## src/rtl/drec_sdram_arbiter_if.sv

```systemverilog
// Signal bundle between the recorder's record/play requesters, the arbiter and
// the SDRAM controller command port. The slave modport is the arbiter's view.
interface drec_sdram_arbiter_if #(
  parameter int ADDR_W = 24,
  parameter int DATA_W = 16
);
  logic              wr_req;
  logic [ADDR_W-1:0] wr_addr;
  logic [DATA_W-1:0] wr_data;
  logic              wr_ack;
  logic              rd_req;
  logic [ADDR_W-1:0] rd_addr;
  logic              rd_ack;
  logic [DATA_W-1:0] rd_data;
  logic              rd_err;
  logic              mem_valid;
  logic              mem_ready;
  logic              mem_we;
  logic [ADDR_W-1:0] mem_addr;
  logic [DATA_W-1:0] mem_wdata;
  logic              mem_rdata_valid;
  logic [DATA_W-1:0] mem_rdata;
  logic              busy;

  modport slave (
    input  wr_req, wr_addr, wr_data, rd_req, rd_addr,
    input  mem_ready, mem_rdata_valid, mem_rdata,
    output wr_ack, rd_ack, rd_data, rd_err,
    output mem_valid, mem_we, mem_addr, mem_wdata, busy
  );

  modport master (
    output wr_req, wr_addr, wr_data, rd_req, rd_addr,
    output mem_ready, mem_rdata_valid, mem_rdata,
    input  wr_ack, rd_ack, rd_data, rd_err,
    input  mem_valid, mem_we, mem_addr, mem_wdata, busy
  );
endinterface

```

## src/rtl/drec_sdram_arbiter.sv

```systemverilog
// Round-robin arbiter giving the record (write) and play (read) paths turns on
// the single SDRAM command port, one transaction in flight, with read timeout.
module drec_sdram_arbiter #(
  parameter int ADDR_W     = 24,
  parameter int DATA_W     = 16,
  parameter int RD_TIMEOUT = 63
) (
  input  logic                 clk,
  input  logic                 rst,
  drec_sdram_arbiter_if.slave  bus,
  output logic [1:0]           dbg_state
);

  localparam int               TMR_W   = $clog2(RD_TIMEOUT + 1);
  localparam logic [TMR_W-1:0] TMR_MAX = TMR_W'(RD_TIMEOUT);

  typedef enum logic [1:0] {
    IDLE     = 2'd0,
    WR_ISSUE = 2'd1,
    RD_ISSUE = 2'd2,
    RD_WAIT  = 2'd3
  } state_t;

  typedef enum logic {
    GNT_WR = 1'b0,
    GNT_RD = 1'b1
  } grant_t;

  state_t            state_q, state_d;
  grant_t            last_grant_q;
  logic [TMR_W-1:0]  timer_q;
  logic              valid_q;
  logic              we_q;
  logic [ADDR_W-1:0] addr_q;
  logic [DATA_W-1:0] wdata_q;
  logic              grant_wr;
  logic              grant_rd;
  logic              mem_hs;

  // Command handshake: a command transfers in a cycle where mem_valid and
  // mem_ready are both high; mem_valid and the command fields stay stable
  // until then and never drop without a transfer (except on reset).
  always_comb begin
    state_d     = state_q;
    grant_wr    = 1'b0;
    grant_rd    = 1'b0;
    mem_hs      = valid_q & bus.mem_ready;
    bus.wr_ack  = 1'b0;
    bus.rd_ack  = 1'b0;
    bus.rd_err  = 1'b0;
    bus.rd_data = '0;
    // Acks are suppressed during reset so an aborted transaction never completes.
    if (!rst) begin
      case (state_q)
        IDLE: begin
          if (bus.wr_req && (!bus.rd_req || last_grant_q == GNT_RD)) begin
            grant_wr = 1'b1;
            state_d  = WR_ISSUE;
          end else if (bus.rd_req) begin
            grant_rd = 1'b1;
            state_d  = RD_ISSUE;
          end
        end
        WR_ISSUE: begin
          if (mem_hs) begin
            bus.wr_ack = 1'b1;
            state_d    = IDLE;
          end
        end
        RD_ISSUE: begin
          if (mem_hs) state_d = RD_WAIT;
        end
        RD_WAIT: begin
          if (bus.mem_rdata_valid) begin
            bus.rd_ack  = 1'b1;
            bus.rd_data = bus.mem_rdata;
            state_d     = IDLE;
          end else if (timer_q == TMR_MAX) begin
            bus.rd_ack = 1'b1;
            bus.rd_err = 1'b1;
            state_d    = IDLE;
          end
        end
        default: state_d = IDLE;
      endcase
    end
  end

  always_ff @(posedge clk) begin
    if (rst) begin
      state_q      <= IDLE;
      last_grant_q <= GNT_RD;
      timer_q      <= '0;
      valid_q      <= 1'b0;
      we_q         <= 1'b0;
      addr_q       <= '0;
      wdata_q      <= '0;
    end else begin
      state_q <= state_d;
      valid_q <= (state_d == WR_ISSUE) || (state_d == RD_ISSUE);
      if (grant_wr) begin
        we_q         <= 1'b1;
        addr_q       <= bus.wr_addr;
        wdata_q      <= bus.wr_data;
        last_grant_q <= GNT_WR;
      end else if (grant_rd) begin
        we_q         <= 1'b0;
        addr_q       <= bus.rd_addr;
        last_grant_q <= GNT_RD;
      end
      // Timer counts cycles spent in RD_WAIT and saturates at the timeout.
      if (state_q == RD_ISSUE && mem_hs) begin
        timer_q <= '0;
      end else if (state_q == RD_WAIT && timer_q != TMR_MAX) begin
        timer_q <= timer_q + TMR_W'(1);
      end
    end
  end

  assign bus.mem_valid = valid_q;
  assign bus.mem_we    = we_q;
  assign bus.mem_addr  = addr_q;
  assign bus.mem_wdata = wdata_q;
  assign bus.busy      = (state_q != IDLE);
  assign dbg_state     = state_q;

endmodule

```

## src/flat_wrapper.sv

```systemverilog
// flat-port wrapper written by rule: the top's interface ports become plain ports
module drec_sdram_arbiter_flat 
#(
  parameter int ADDR_W     = 24,
  parameter int DATA_W     = 16,
  parameter int RD_TIMEOUT = 63
)
  (clk, rst, dbg_state, bus_wr_req, bus_wr_addr, bus_wr_data, bus_rd_req, bus_rd_addr, bus_mem_ready, bus_mem_rdata_valid, bus_mem_rdata, bus_wr_ack, bus_rd_ack, bus_rd_data, bus_rd_err, bus_mem_valid, bus_mem_we, bus_mem_addr, bus_mem_wdata, bus_busy);
  drec_sdram_arbiter_if #(.ADDR_W(ADDR_W), .DATA_W(DATA_W)) bus_i ();
  input  logic clk;
  input  logic rst;
  output logic [1:0] dbg_state;
  input wire logic [$bits(bus_i.wr_req)-1:0] bus_wr_req;
  input wire logic [$bits(bus_i.wr_addr)-1:0] bus_wr_addr;
  input wire logic [$bits(bus_i.wr_data)-1:0] bus_wr_data;
  input wire logic [$bits(bus_i.rd_req)-1:0] bus_rd_req;
  input wire logic [$bits(bus_i.rd_addr)-1:0] bus_rd_addr;
  input wire logic [$bits(bus_i.mem_ready)-1:0] bus_mem_ready;
  input wire logic [$bits(bus_i.mem_rdata_valid)-1:0] bus_mem_rdata_valid;
  input wire logic [$bits(bus_i.mem_rdata)-1:0] bus_mem_rdata;
  output wire logic [$bits(bus_i.wr_ack)-1:0] bus_wr_ack;
  output wire logic [$bits(bus_i.rd_ack)-1:0] bus_rd_ack;
  output wire logic [$bits(bus_i.rd_data)-1:0] bus_rd_data;
  output wire logic [$bits(bus_i.rd_err)-1:0] bus_rd_err;
  output wire logic [$bits(bus_i.mem_valid)-1:0] bus_mem_valid;
  output wire logic [$bits(bus_i.mem_we)-1:0] bus_mem_we;
  output wire logic [$bits(bus_i.mem_addr)-1:0] bus_mem_addr;
  output wire logic [$bits(bus_i.mem_wdata)-1:0] bus_mem_wdata;
  output wire logic [$bits(bus_i.busy)-1:0] bus_busy;
  assign bus_i.wr_req = bus_wr_req;
  assign bus_i.wr_addr = bus_wr_addr;
  assign bus_i.wr_data = bus_wr_data;
  assign bus_i.rd_req = bus_rd_req;
  assign bus_i.rd_addr = bus_rd_addr;
  assign bus_i.mem_ready = bus_mem_ready;
  assign bus_i.mem_rdata_valid = bus_mem_rdata_valid;
  assign bus_i.mem_rdata = bus_mem_rdata;
  assign bus_wr_ack = bus_i.wr_ack;
  assign bus_rd_ack = bus_i.rd_ack;
  assign bus_rd_data = bus_i.rd_data;
  assign bus_rd_err = bus_i.rd_err;
  assign bus_mem_valid = bus_i.mem_valid;
  assign bus_mem_we = bus_i.mem_we;
  assign bus_mem_addr = bus_i.mem_addr;
  assign bus_mem_wdata = bus_i.mem_wdata;
  assign bus_busy = bus_i.busy;
  drec_sdram_arbiter #(.ADDR_W(ADDR_W), .DATA_W(DATA_W), .RD_TIMEOUT(RD_TIMEOUT)) u_core (.clk(clk), .rst(rst), .bus(bus_i), .dbg_state(dbg_state));
endmodule
```

## config.mk

```make
export PLATFORM = ihp-sg13g2
export DESIGN_NAME = drec_sdram_arbiter_flat
export DESIGN_NICKNAME = d
export VERILOG_FILES = /design/src/rtl/drec_sdram_arbiter_if.sv /design/src/rtl/drec_sdram_arbiter.sv /design/src/flat_wrapper.sv
export SDC_FILE = /design/constraint.sdc
export NUM_CORES = 1
export LEC_CHECK = 0
export BUFFER_PORTS_ARGS = -buffer_cell sg13g2_buf_2
export CAP_MARGIN = 20
export CORE_MARGIN = 20
export CORE_UTILIZATION = 48
export CTS_BUF_LIST = sg13g2_buf_4 sg13g2_buf_8
export CTS_CLUSTER_DIAMETER = 30
export DETAILED_ROUTE_END_ITERATION = 7
export PLACE_DENSITY = 0.84
export RECOVER_POWER = 100
export SYNTH_ARGS = -nofsm -noshare
export SYNTH_HDL_FRONTEND = slang
export SYNTH_SLANG_ARGS = --single-unit
```

## constraint.sdc

```tcl
create_clock -name clk -period 1.2 [get_ports clk]
set_input_delay 0.18 -clock clk [delete_from_list [all_inputs] [get_ports clk]]
set_output_delay 0.18 -clock clk [all_outputs]
set_load 0.1 [all_outputs]
```

# After elaboration in Yosys (flattened, before gate mapping)
# Index checks and enable logic that the tools add are counted.
# Widths: inputs -> output; s select.
dict set report totals {
  input_bits 86
  out_inout_bits 64
  register_bits 51
}
dict set report op_classes {
  eq_ne 7
  muxes 34
  n_addsub 1
  n_reduce_logical 10
  bitwise 1
}
# op count
set ops {}
lappend ops {{$mux 16} 3}
lappend ops {{$mux 24} 2}
lappend ops {{$mux 1} 21}
lappend ops {{$mux 2} 7}
lappend ops {{$pmux 2 s4} 1}
lappend ops {{$add 6x1->6 const B} 1}
lappend ops {{$eq 2x2->1 const B} 3}
lappend ops {{$eq 6x6->1 const B} 1}
lappend ops {{$ne 6x6->1 const B} 1}
lappend ops {{$eq 2x1->1 const B} 2}
lappend ops {{$reduce_bool 2->1} 2}
lappend ops {{$logic_and 1x1->1} 3}
lappend ops {{$logic_not 2->1} 1}
lappend ops {{$logic_or 1x1->1} 2}
lappend ops {{$reduce_or 2->1} 1}
lappend ops {{$and 1x1->1} 1}
lappend ops {{$logic_not 1->1} 1}

# Depth between registers and ports, before layout
# Gate-level depths: netlist of the first run.
dict set report logic_depth {
  depth_word 8
  depth_mapped 6
  mapped_depth_nobuf 5
}

# Worst setup path before layout of the first run
# No wires, ideal clock.
dict set report synth_timing {
  path_kind {register to output}
  startpoint {register u_core.state_q[0], in the netlist u_core.dbg_state[0]}
  endpoint {output bus_wr_ack}
  t_arrival_ns 2.034
  t_required_ns 1.020
  slack_ns -1.014
  stages_incl_launch_ff 4
  path_cell_list {dfrbpq_1 -> buf_4 -> inv_1 -> nor4_1}
}
dict set report synth_via {
  elab_chain_cells 3
}
# item line
set synth_lines {}
lappend synth_lines {{start: declaration} drec_sdram_arbiter.sv:29} ;# state_t state_q, state_d;
lappend synth_lines {{start signal: assignment} drec_sdram_arbiter.sv:99} ;# state_q <= state_d;
lappend synth_lines {{$eq 2x1->1} drec_sdram_arbiter.sv:54} ;# case (state_q)
lappend synth_lines {{$mux 1} drec_sdram_arbiter.sv:54}
lappend synth_lines {{$mux 1} drec_sdram_arbiter.sv:53} ;# if (!rst) begin
lappend synth_lines {{end: declaration} flat_wrapper.sv:21} ;# output wire logic [$bits(bus_i.wr_ack)-1:0] bus_wr_ack;
# No other way between the ends.

# Final worst setup path of the first run
dict set report layout_timing {
  startpoint {register u_core.state_q[1], in the netlist u_core.dbg_state[1]}
  endpoint {output bus_rd_data[6]}
}
dict set report layout_via {
  elab_chain_cells 3
}
# item line
set layout_lines {}
lappend layout_lines {{$eq 2x2->1} drec_sdram_arbiter.sv:54}
lappend layout_lines {{$mux 16} drec_sdram_arbiter.sv:54}
lappend layout_lines {{$mux 16} drec_sdram_arbiter.sv:53}
lappend layout_lines {{end: declaration} flat_wrapper.sv:23} ;# output wire logic [$bits(bus_i.rd_data)-1:0] bus_rd_data;
# No other way between the ends.

==> impl_metrics.ini, run 1 <==
[global_route]
grt_max_degree = 9
grt-ovfl-total = 0
grtUsageTotal_pct = 9.24
antenna_found_initial = 0
grt_pass1_vias = 2675
grt_pass1_wl_um = 19500

[placed_design]
gp_congestion = 0.608
place_area_mm2 = 0.00704
dp_hpwl_um = 10900
place_ws_ns = 0.0559
io_buffer_count = 149

[clocking]
cts_max_level = 3
numCtsBuffers = 9
path_clk_slew_ns = 0.05
clk_root_buffer_cell = buf_4
clkSinkCount = 51
clock_latency_ns = 0.23
cts_tree = done
hold_buffers = 0
clockBufferDepth = 2

[synth]
syn_area_mm2 = 0.00468
seq_area_frac_synth_pct = 53.4
synthCells = 282
syn_area_per_cell_um2 = 16.6
ys_ff_latch = 51
synthDistinctLibCells = 28
yosysWarnings = 1

[floorplanning]
num_tap_cells = 0
die_w_um = 139
fp-row-count = 25
design.core.area_mm2 = 0.00930
dieArea_mm2 = 0.0192
die_h_um = 139
io_pins = 150
initial_core_util_pct = 50.3

[drt]
vias = 2659
routed_wl_um = 13100
drc = 0
via_per_inst = 5.14
ant_nets = 0
routedWlPerCell_um = 25.3
drt-pass1-iter-count = 4
drtIter0Drc = 195

[pwr]
power_density_mw_per_mm2 = 606
sw_frac_of_total_pct = 30.0
total_power_mw = 4.43
p_int_mw = 3.10
pwr-share-seq_pct = 57.6
clockPowerShare_pct = 14.7
p_switching_mw = 1.33
peakVddDrop_v = 0.00667
leakagePower_nw = 188
power_frac_comb_pct = 27.7

[layout]
nNetsFinal = 600
area_growth_syn_to_layout_pct = 56.4
nFillCells = 416
fin_area_mm2 = 0.00732
antenna_cells = 0
layout-drive-gt1-share_pct = 30.9
layout.cells.most_common = buf_2
layout_common_cells = 90 x buf_2, 74 x buf_1, 53 x nand2_1

[critical_path]
r2r_cells = 6
cpPeakStageDelay_ns = 0.24
critPathBufInv = 2
rrSetupSlack_ns = 0.08
required_ns = 1.02
cp_data_arrival_time_ns = 1.01
worst-path-stages = 4
worstPathMaxFanout = 8
worstSetupStartpointType = flip-flop
crit_end = bus_rd_data[6]
critPathLaunch = u_core.dbg_state[1]
end_kind = output port
rr_endpoint = u_core.bus.mem_addr[4]
cp_top_family = simple AND/OR/NAND/NOR gates
critPathKind = flip-flop to output port
r2r-start = u_core.dbg_state[1]
slowest_stage = and4_2
cp_cell_sequence = and4_2 -> buf_8 -> and2_2 -> buf_16

[timing]
drv_fanout = 0
rsz0062_at_grt = true
period_needed_ns = 1.19
final_max_slew_viol_count = 0
fin_crit_sh_pct = 99.5
setup_ws_ns = 0.00570
hold_viol = 0
tightest_slew_ns = 0.448
tns_ns = 0
setup_viol_count_final = 0
max_freq_mhz = 837
max_slew_margin_pct = 82.1
skew_ns = 0.00666

[hold_path]
min_path_type = input port to flip-flop

[status]
status = complete, no violations

[flow_run]
max_cap_violations = 0
how the worst min path moves through the flow:
stage,from,to,cells after the start
floorplan,u_core.timer_q[5],u_core.timer_q[5],2
global placement,u_core.bus.mem_addr[22],u_core.bus.mem_addr[22],2
detailed placement,u_core.timer_q[5],u_core.timer_q[5],2
CTS,bus_rd_addr[9],u_core.bus.mem_addr[9],3
global route,bus_rd_addr[9],u_core.bus.mem_addr[9],3
finish,bus_rd_addr[14],u_core.bus.mem_addr[14],3
layer usage:
metal	vias up	routed length, um	global-route usage, %
Metal2	1172	7060	24.5
Metal3	72	5570	13.8
Metal5	-	0	0
Metal1	1415	-	-
Metal4	0	464	0
power by group through the flow:
stage / combinational (mW) / clock, mW / sequential (mW)
2_1_floorplan: 0.409 / 0 / 3.11
3_3_place_gp: 1.19 / 0 / 2.59
3_5_place_dp: 1.21 / 0 / 2.59
4_1_cts: 1.25 / 0.674 / 2.56
5_1_grt: 1.30 / 0.735 / 2.56
6_report: 1.23 / 0.652 / 2.55
per-stage QoR:
stage	utilization (%)	hold slack [ns]	instances
after global placement	75.7	0.278	491
after CTS	79.1	0.105	515
after global routing	78.7	0.0901	517
after detailed placement	75.7	0.286	491
after floorplan	-	0.270	332
final	78.7	0.118	517
area by class of cell:
cell class,instances,area [um^2],share of cell area [%]
clock buffers,9,131,1.79
repair buffers,191,2360,32.3
tie cells,51,370,5.06
inverters,6,38.1,0.521
clock inverters,5,27.2,0.372
multi-input cells,204,1880,25.6
flip-flops and latches,51,2510,34.3
synthesized netlist by cell type, drive strengths merged:
cell type	instances	area, um^2
a21o	1	12.7
a21oi	44	399
a221oi	1	14.5
a22oi	15	163
and2	20	181
and3	4	50.8
and4	3	43.5
buf	20	327
dfrbpq	51	2500
inv	6	32.7
mux2	1	18.1
nand2	54	392
nand2b	4	41.7
nand3	4	36.3
nand4	1	10.9
nor2	25	189
nor2b	2	18.1
nor3	10	90.7
nor4	3	32.7
o21ai	10	90.7
tiehi	1	7.26
xnor2	2	29.0
cells by family (layout without fill, tap and decap cells):
logic type | after synthesis | in the layout | synth area share (%)
buf+inv | 26 | 211 | 7.68
compound gates | 71 | 71 | 14.5
other cells | 1 | 51 | 0.155
flops | 51 | 51 | 53.4
simple gates | 130 | 130 | 23.2
mux | 1 | 1 | 0.388
xor+xnor | 2 | 2 | 0.620
sequential cells by signal, summed over array words and instances, names as in the netlist:
name / cells
u_core.timer_q: 6
u_core.last_grant_q: 1
u_core.bus.mem_valid: 1
u_core.bus.mem_wdata: 16
u_core.bus.mem_addr: 24
u_core.dbg_state: 2
u_core.bus.mem_we: 1
worst min-delay path: cells and delay by family:
| kind | cells | cell delay (ns) |
|---|---|---|
| buffers and inverters | 1 | 0.06 |
| and+or+nand+nor | 1 | 0.03 |
| AOI/OAI and AO/OA | 1 | 0.05 |
repair_timing:
action | 4_1_cts | 5_1_grt
setup buffers | 10 | 2
setup endpoints to repair | 16 | 43
pin swaps | 3 | 19
gates resized for setup | 17 | 8
No activity file was read; power rests on OpenSTA's default activity.
==> inputs of run 2 (changes only) <==
--- a/config.mk
+++ b/config.mk
@@ -5,7 +5,7 @@
 export SDC_FILE = /design/constraint.sdc
 export NUM_CORES = 1
 export LEC_CHECK = 0
-export BUFFER_PORTS_ARGS = -buffer_cell sg13g2_buf_2
+export BUFFER_PORTS_ARGS = -buffer_cell sg13g2_buf_4
 export CAP_MARGIN = 20
 export CORE_MARGIN = 20
 export CORE_UTILIZATION = 48
==> impl_metrics.ini, run 2 (synthesis gave the netlist of run 1 again) <==
[drt]
routed_wl_um = 13300
drt-pass1-iter-count = 4
ant_nets = 0
drtIter0Drc = 199
vias = 2668
via_per_inst = 5.22
drc = 0
routedWlPerCell_um = 26.1

[timing]
tightest_slew_ns = 0.443
skew_ns = 0.00667
max_freq_mhz = 839
period_needed_ns = 1.19
setup_viol_count_final = 0
fin_crit_sh_pct = 99.3
holdWs_ns = 0.107
max_slew_margin_pct = 82.3
drv_fanout = 0
hold_viol = 0
rsz0062_at_grt = true
final_max_slew_viol_count = 0

[global_route]
grtUsageTotal_pct = 9.29
antenna_found_initial = 0
grt_max_degree = 9
grt_pass1_wl_um = 19600
grt-ovfl-total = 0
grt_pass1_vias = 2650

[floorplanning]
dieArea_mm2 = 0.0192
num_tap_cells = 0
initial_core_util_pct = 50.3
io_pins = 150
die_h_um = 139
design.core.area_mm2 = 0.00930
fp-row-count = 25
die_w_um = 139

[clocking]
clkSinkCount = 51
cts_tree = done
clk_root_buffer_cell = buf_4
clock_latency_ns = 0.23
cts_max_level = 3
path_clk_slew_ns = 0.05
numCtsBuffers = 9
clockBufferDepth = 2

[critical_path]
r2r_cells = 5
cp_data_arrival_time_ns = 1.01
rr_endpoint = u_core.bus.mem_addr[2]
worstPathMaxFanout = 3
end_kind = output port
r2r-start = u_core.dbg_state[1]
critPathLaunch = u_core.timer_q[3]
worstSetupStartpointType = flip-flop
rrSetupSlack_ns = 0.06
critPathKind = flip-flop to output port
required_ns = 1.02

[layout]
nNetsFinal = 594
antenna_cells = 0
layout.cells.most_common = buf_4
layout-drive-gt1-share_pct = 29.5
largest_reg_flops = 24
layout_common_cells = 96 x buf_4, 71 x buf_1, 53 x nand2_1
area_growth_syn_to_layout_pct = 55.6

[hold_path]
hold_depth = 3
min_path_type = input port to flip-flop
hp-start = bus_wr_data[3]
min_to = u_core.bus.mem_wdata[3]

[status]
status = complete, no violations

[pwr]
p_switching_mw = 1.34
leakagePower_nw = 183
pwr-share-seq_pct = 57.4
power_density_mw_per_mm2 = 612
peakVddDrop_v = 0.0135
clockPowerShare_pct = 15.0
p_int_mw = 3.12
total_power_mw = 4.46
sw_frac_of_total_pct = 30.1
power_frac_comb_pct = 27.6

[placed_design]
gp_congestion = 0.605
io_buffer_count = 149
dp_hpwl_um = 10900

[flow_run]
max_cap_violations = 0
==> run 2: power groups by stage <==
| stage | logic [mW] | clock network (mW) | registers, mW |
|---|---|---|---|
| floorplan | 0.409 | 0 | 3.11 |
| global placement | 1.29 | 0 | 2.59 |
| detailed placement | 1.31 | 0 | 2.60 |
| CTS | 1.33 | 0.693 | 2.56 |
| global route | 1.30 | 0.740 | 2.57 |
| finish | 1.23 | 0.668 | 2.56 |
==> run 2: worst max path at each step <==
stage | to | slack, ns
3_5_place_dp | u_core.bus.mem_addr[10] | 0.05
2_1_floorplan | bus_wr_ack | -0.19
4_1_cts | bus_rd_ack | -0.009
5_1_grt | bus_rd_ack | -0.05
6_report | bus_rd_ack | 0.008
3_3_place_gp | bus_rd_data[6] | 0.1
==> run 2: routing by layer <==
layer	wire length [um]	track usage [%]	share of wire (%)	vias up
Metal5	0	0	0	-
Metal2	7270	25.3	55	1197
Metal3	5630	13.4	42	67
Metal1	-	-	-	1404
Metal4	417	0.0483	3.1	0
==> run 2: timing repair <==
item | CTS | global route
gates resized for setup | 28 | 7
setup buffers | 6 | 3
hold buffers | 0 | 0
endpoints found under the setup margin | 17 | 35
pin swaps | 3 | 9
==> run 2: through the flow <==
| step | instances | area [um^2] | utilization (%) | TNS [ns] | setup WS, ns |
|---|---|---|---|---|---|
| 6_report | 511 | 7280 | 78.3 | 0 | 0.00785 |
| 5_1_grt | 511 | 7280 | 78.3 | -0.563 | -0.0484 |
| 4_1_cts | 508 | 7540 | 81.1 | -0.00895 | -0.00895 |
| 3_5_place_dp | 488 | 7130 | 76.7 | 0 | 0.0482 |
| 3_3_place_gp | 488 | 7130 | 76.7 | 0 | 0.0981 |
| 2_1_floorplan | 332 | 5100 | - | -0.289 | -0.188 |
==> run 2: worst max-delay path, cell delays in order, from the launching register on <==
cell and delay, ns:
dfrbpq_2 0.20, and4_1 0.18, nand2_2 0.06, nand2b_1 0.06, and4_1 0.16, buf_8 0.12
==> run 2: cell type report <==
type	instances	area [um^2]
repair buffers	185	2340
fillers	416	2020
tie cells	51	370
multi-input cells	204	1860
clock buffers	9	131
flip-flops and latches	51	2510
clock inverters	5	27.2
inverters	6	41.7
==> inputs of run 3 (changes only) <==
--- a/config.mk
+++ b/config.mk
@@ -8,11 +8,12 @@
 export BUFFER_PORTS_ARGS = -buffer_cell sg13g2_buf_4
 export CAP_MARGIN = 20
 export CORE_MARGIN = 20
-export CORE_UTILIZATION = 48
+export CORE_UTILIZATION = 43
 export CTS_BUF_LIST = sg13g2_buf_4 sg13g2_buf_8
 export CTS_CLUSTER_DIAMETER = 30
 export DETAILED_ROUTE_END_ITERATION = 7
-export PLACE_DENSITY = 0.84
+export GPL_TIMING_DRIVEN = 0
+export PLACE_DENSITY = 0.79
 export RECOVER_POWER = 100
 export SYNTH_ARGS = -nofsm -noshare
 export SYNTH_HDL_FRONTEND = slang
==> constraint.sdc (replaced) <==
create_clock -name clk -period 1 [get_ports clk]
set_input_delay 0.15 -clock clk [delete_from_list [all_inputs] [get_ports clk]]
set_output_delay 0.15 -clock clk [all_outputs]
set_load 0.1 [all_outputs]
==> impl_metrics.ini, run 3 (synthesis gave the netlist of run 1 again) <==
[timing]
hold_viol = 0
setup_ws_ns = -0.233
max_freq_mhz = 811
rsz0062_at_grt = true
max_slew_margin_pct = 89.1
setup_viol_count_final = 66
period_needed_ns = 1.23
drv_fanout = 0
fin_crit_sh_pct = 123
tns_ns = -7.25
final_max_slew_viol_count = 0
tightest_slew_ns = 0.272
skew_ns = 0.00512

[clocking]
cts_max_level = 3
clockBufferDepth = 2
numCtsBuffers = 9
clk_root_buffer_cell = buf_4
hold_buffers = 0
clkSinkCount = 51
path_clk_slew_ns = 0.05
clock_latency_ns = 0.23
cts_tree = done

[drt]
drtIter0Drc = 186
routed_wl_um = 17000
routedWlPerCell_um = 31.2
wl_metal2_um = 8880
vias = 3029
wl_metal4_um = 845
drt-pass1-iter-count = 5
via_per_inst = 5.58
drc = 0
wl_metal3_um = 7220
ant_nets = 0

[critical_path]
cpPeakStageDelay_ns = 0.21
cp_common_cell = buf_8
cp_data_arrival_time_ns = 1.08
end_kind = output port
critPathBufInv = 4
critPathKind = flip-flop to output port
slowest_stage = dfrbpq_2
cp_cell_sequence = buf_8 -> buf_16 -> inv_8 -> nor4_2 -> nor2b_2 -> buf_8
required_ns = 0.85
worstPathMaxFanout = 5
worstSetupStartpointType = flip-flop
cp_top_family = simple AND/OR/NAND/NOR gates

[pwr]
peakVddDrop_v = 0.00759
leakagePower_nw = 191
power_density_mw_per_mm2 = 689

[global_route]
grt_max_degree = 9
grt_pass1_vias = 2983
antenna_found_initial = 0
grt-ovfl-total = 0
grt_pass1_wl_um = 22600
grtUsageTotal_pct = 9.84

[floorplanning]
num_tap_cells = 0
die_w_um = 144
dieArea_mm2 = 0.0208
die_h_um = 144
io_pins = 150
initial_core_util_pct = 45.9
fp-row-count = 26
design.core.area_mm2 = 0.0102

[layout]
area_growth_syn_to_layout_pct = 89.1
largest_reg_flops = 24
nFillCells = 341
layout-drive-gt1-share_pct = 58.0
nNetsFinal = 626
fin_area_mm2 = 0.00885
antenna_cells = 0
layout.cells.most_common = buf_4
layout_common_cells = 98 x buf_4, 51 x buf_2, 51 x tiehi
stdcell_count = 543

[placed_design]
place_area_mm2 = 0.00758
io_buffer_count = 149
dp_hpwl_um = 11300
gp_congestion = 0.635
place_inst = 498

[status]
violations = negative setup slack
status = complete, but fails checks

[hold_path]
min_path_type = input port to flip-flop

[flow_run]
max_cap_violations = 0
==> run 3: layout make-up <==
cell class	instances	area (um^2)	area share, %
clock inverters	5	27.2	0.308
multi-input cells	204	2240	25.4
plain buffers	18	428	4.84
repair buffers	199	3080	34.8
clock buffers	9	131	1.48
flip-flops and latches	51	2510	28.4
tie cells	51	370	4.18
inverters	6	63.5	0.718
==> run 3: path summary, 6_finish.rpt <==
check,from,endpoint,slack (ns),cells after the start
max,u_core.dbg_state[1],bus_rd_err,-0.23,6
min,bus_rd_addr[4],u_core.bus.mem_addr[4],0.08,3
max reg2reg,u_core.dbg_state[1],u_core.bus.mem_addr[10],-0.15,10
min reg2reg,u_core.bus.mem_wdata[5],u_core.bus.mem_wdata[5],0.30,2
==> run 3: metal layers <==
| metal | track usage, % | share of wire, % | up-vias |
|---|---|---|---|
| Metal1 | - | - | 1475 |
| Metal2 | 25.4 | 52 | 1437 |
| Metal3 | 15.1 | 43 | 113 |
| Metal4 | 0.153 | 5.0 | 4 |
| Metal5 | 0 | 0.13 | - |
==> run 3: stage by stage <==
step | hold WS [ns] | util (%) | setup slack, ns | power [mW]
detailed placement | 0.289 | 74.4 | -0.427 | 4.89
global placement | 0.282 | 73.2 | -0.133 | 4.83
CTS | 0.0702 | 86.9 | -0.215 | 6.07
global route | 0.0524 | 86.9 | -0.302 | 6.28
floorplan | 0.253 | - | -0.358 | 4.28
finish | 0.0793 | 86.9 | -0.233 | 6.10
==> run 3: what timing repair did <==
| action | CTS | global route |
|---|---|---|
| pin swaps | 38 | 13 |
| gates resized for setup | 136 | 22 |
| endpoints found under the setup margin | 66 | 64 |
| setup buffers | 25 | 8 |
==> run 3: worst min-delay path, cell delays in order <==
cell and delay (ns):
buf_4 0.06, nand2_2 0.03, a21oi_2 0.04
==> run 3: report_power, final <==
group	internal (mW)	total, mW	switching, mW
clock	0.348	0.832	0.484
combinational	0.883	2.19	1.31
sequential	3.00	3.07	0.0743
total	4.23	6.10	1.87
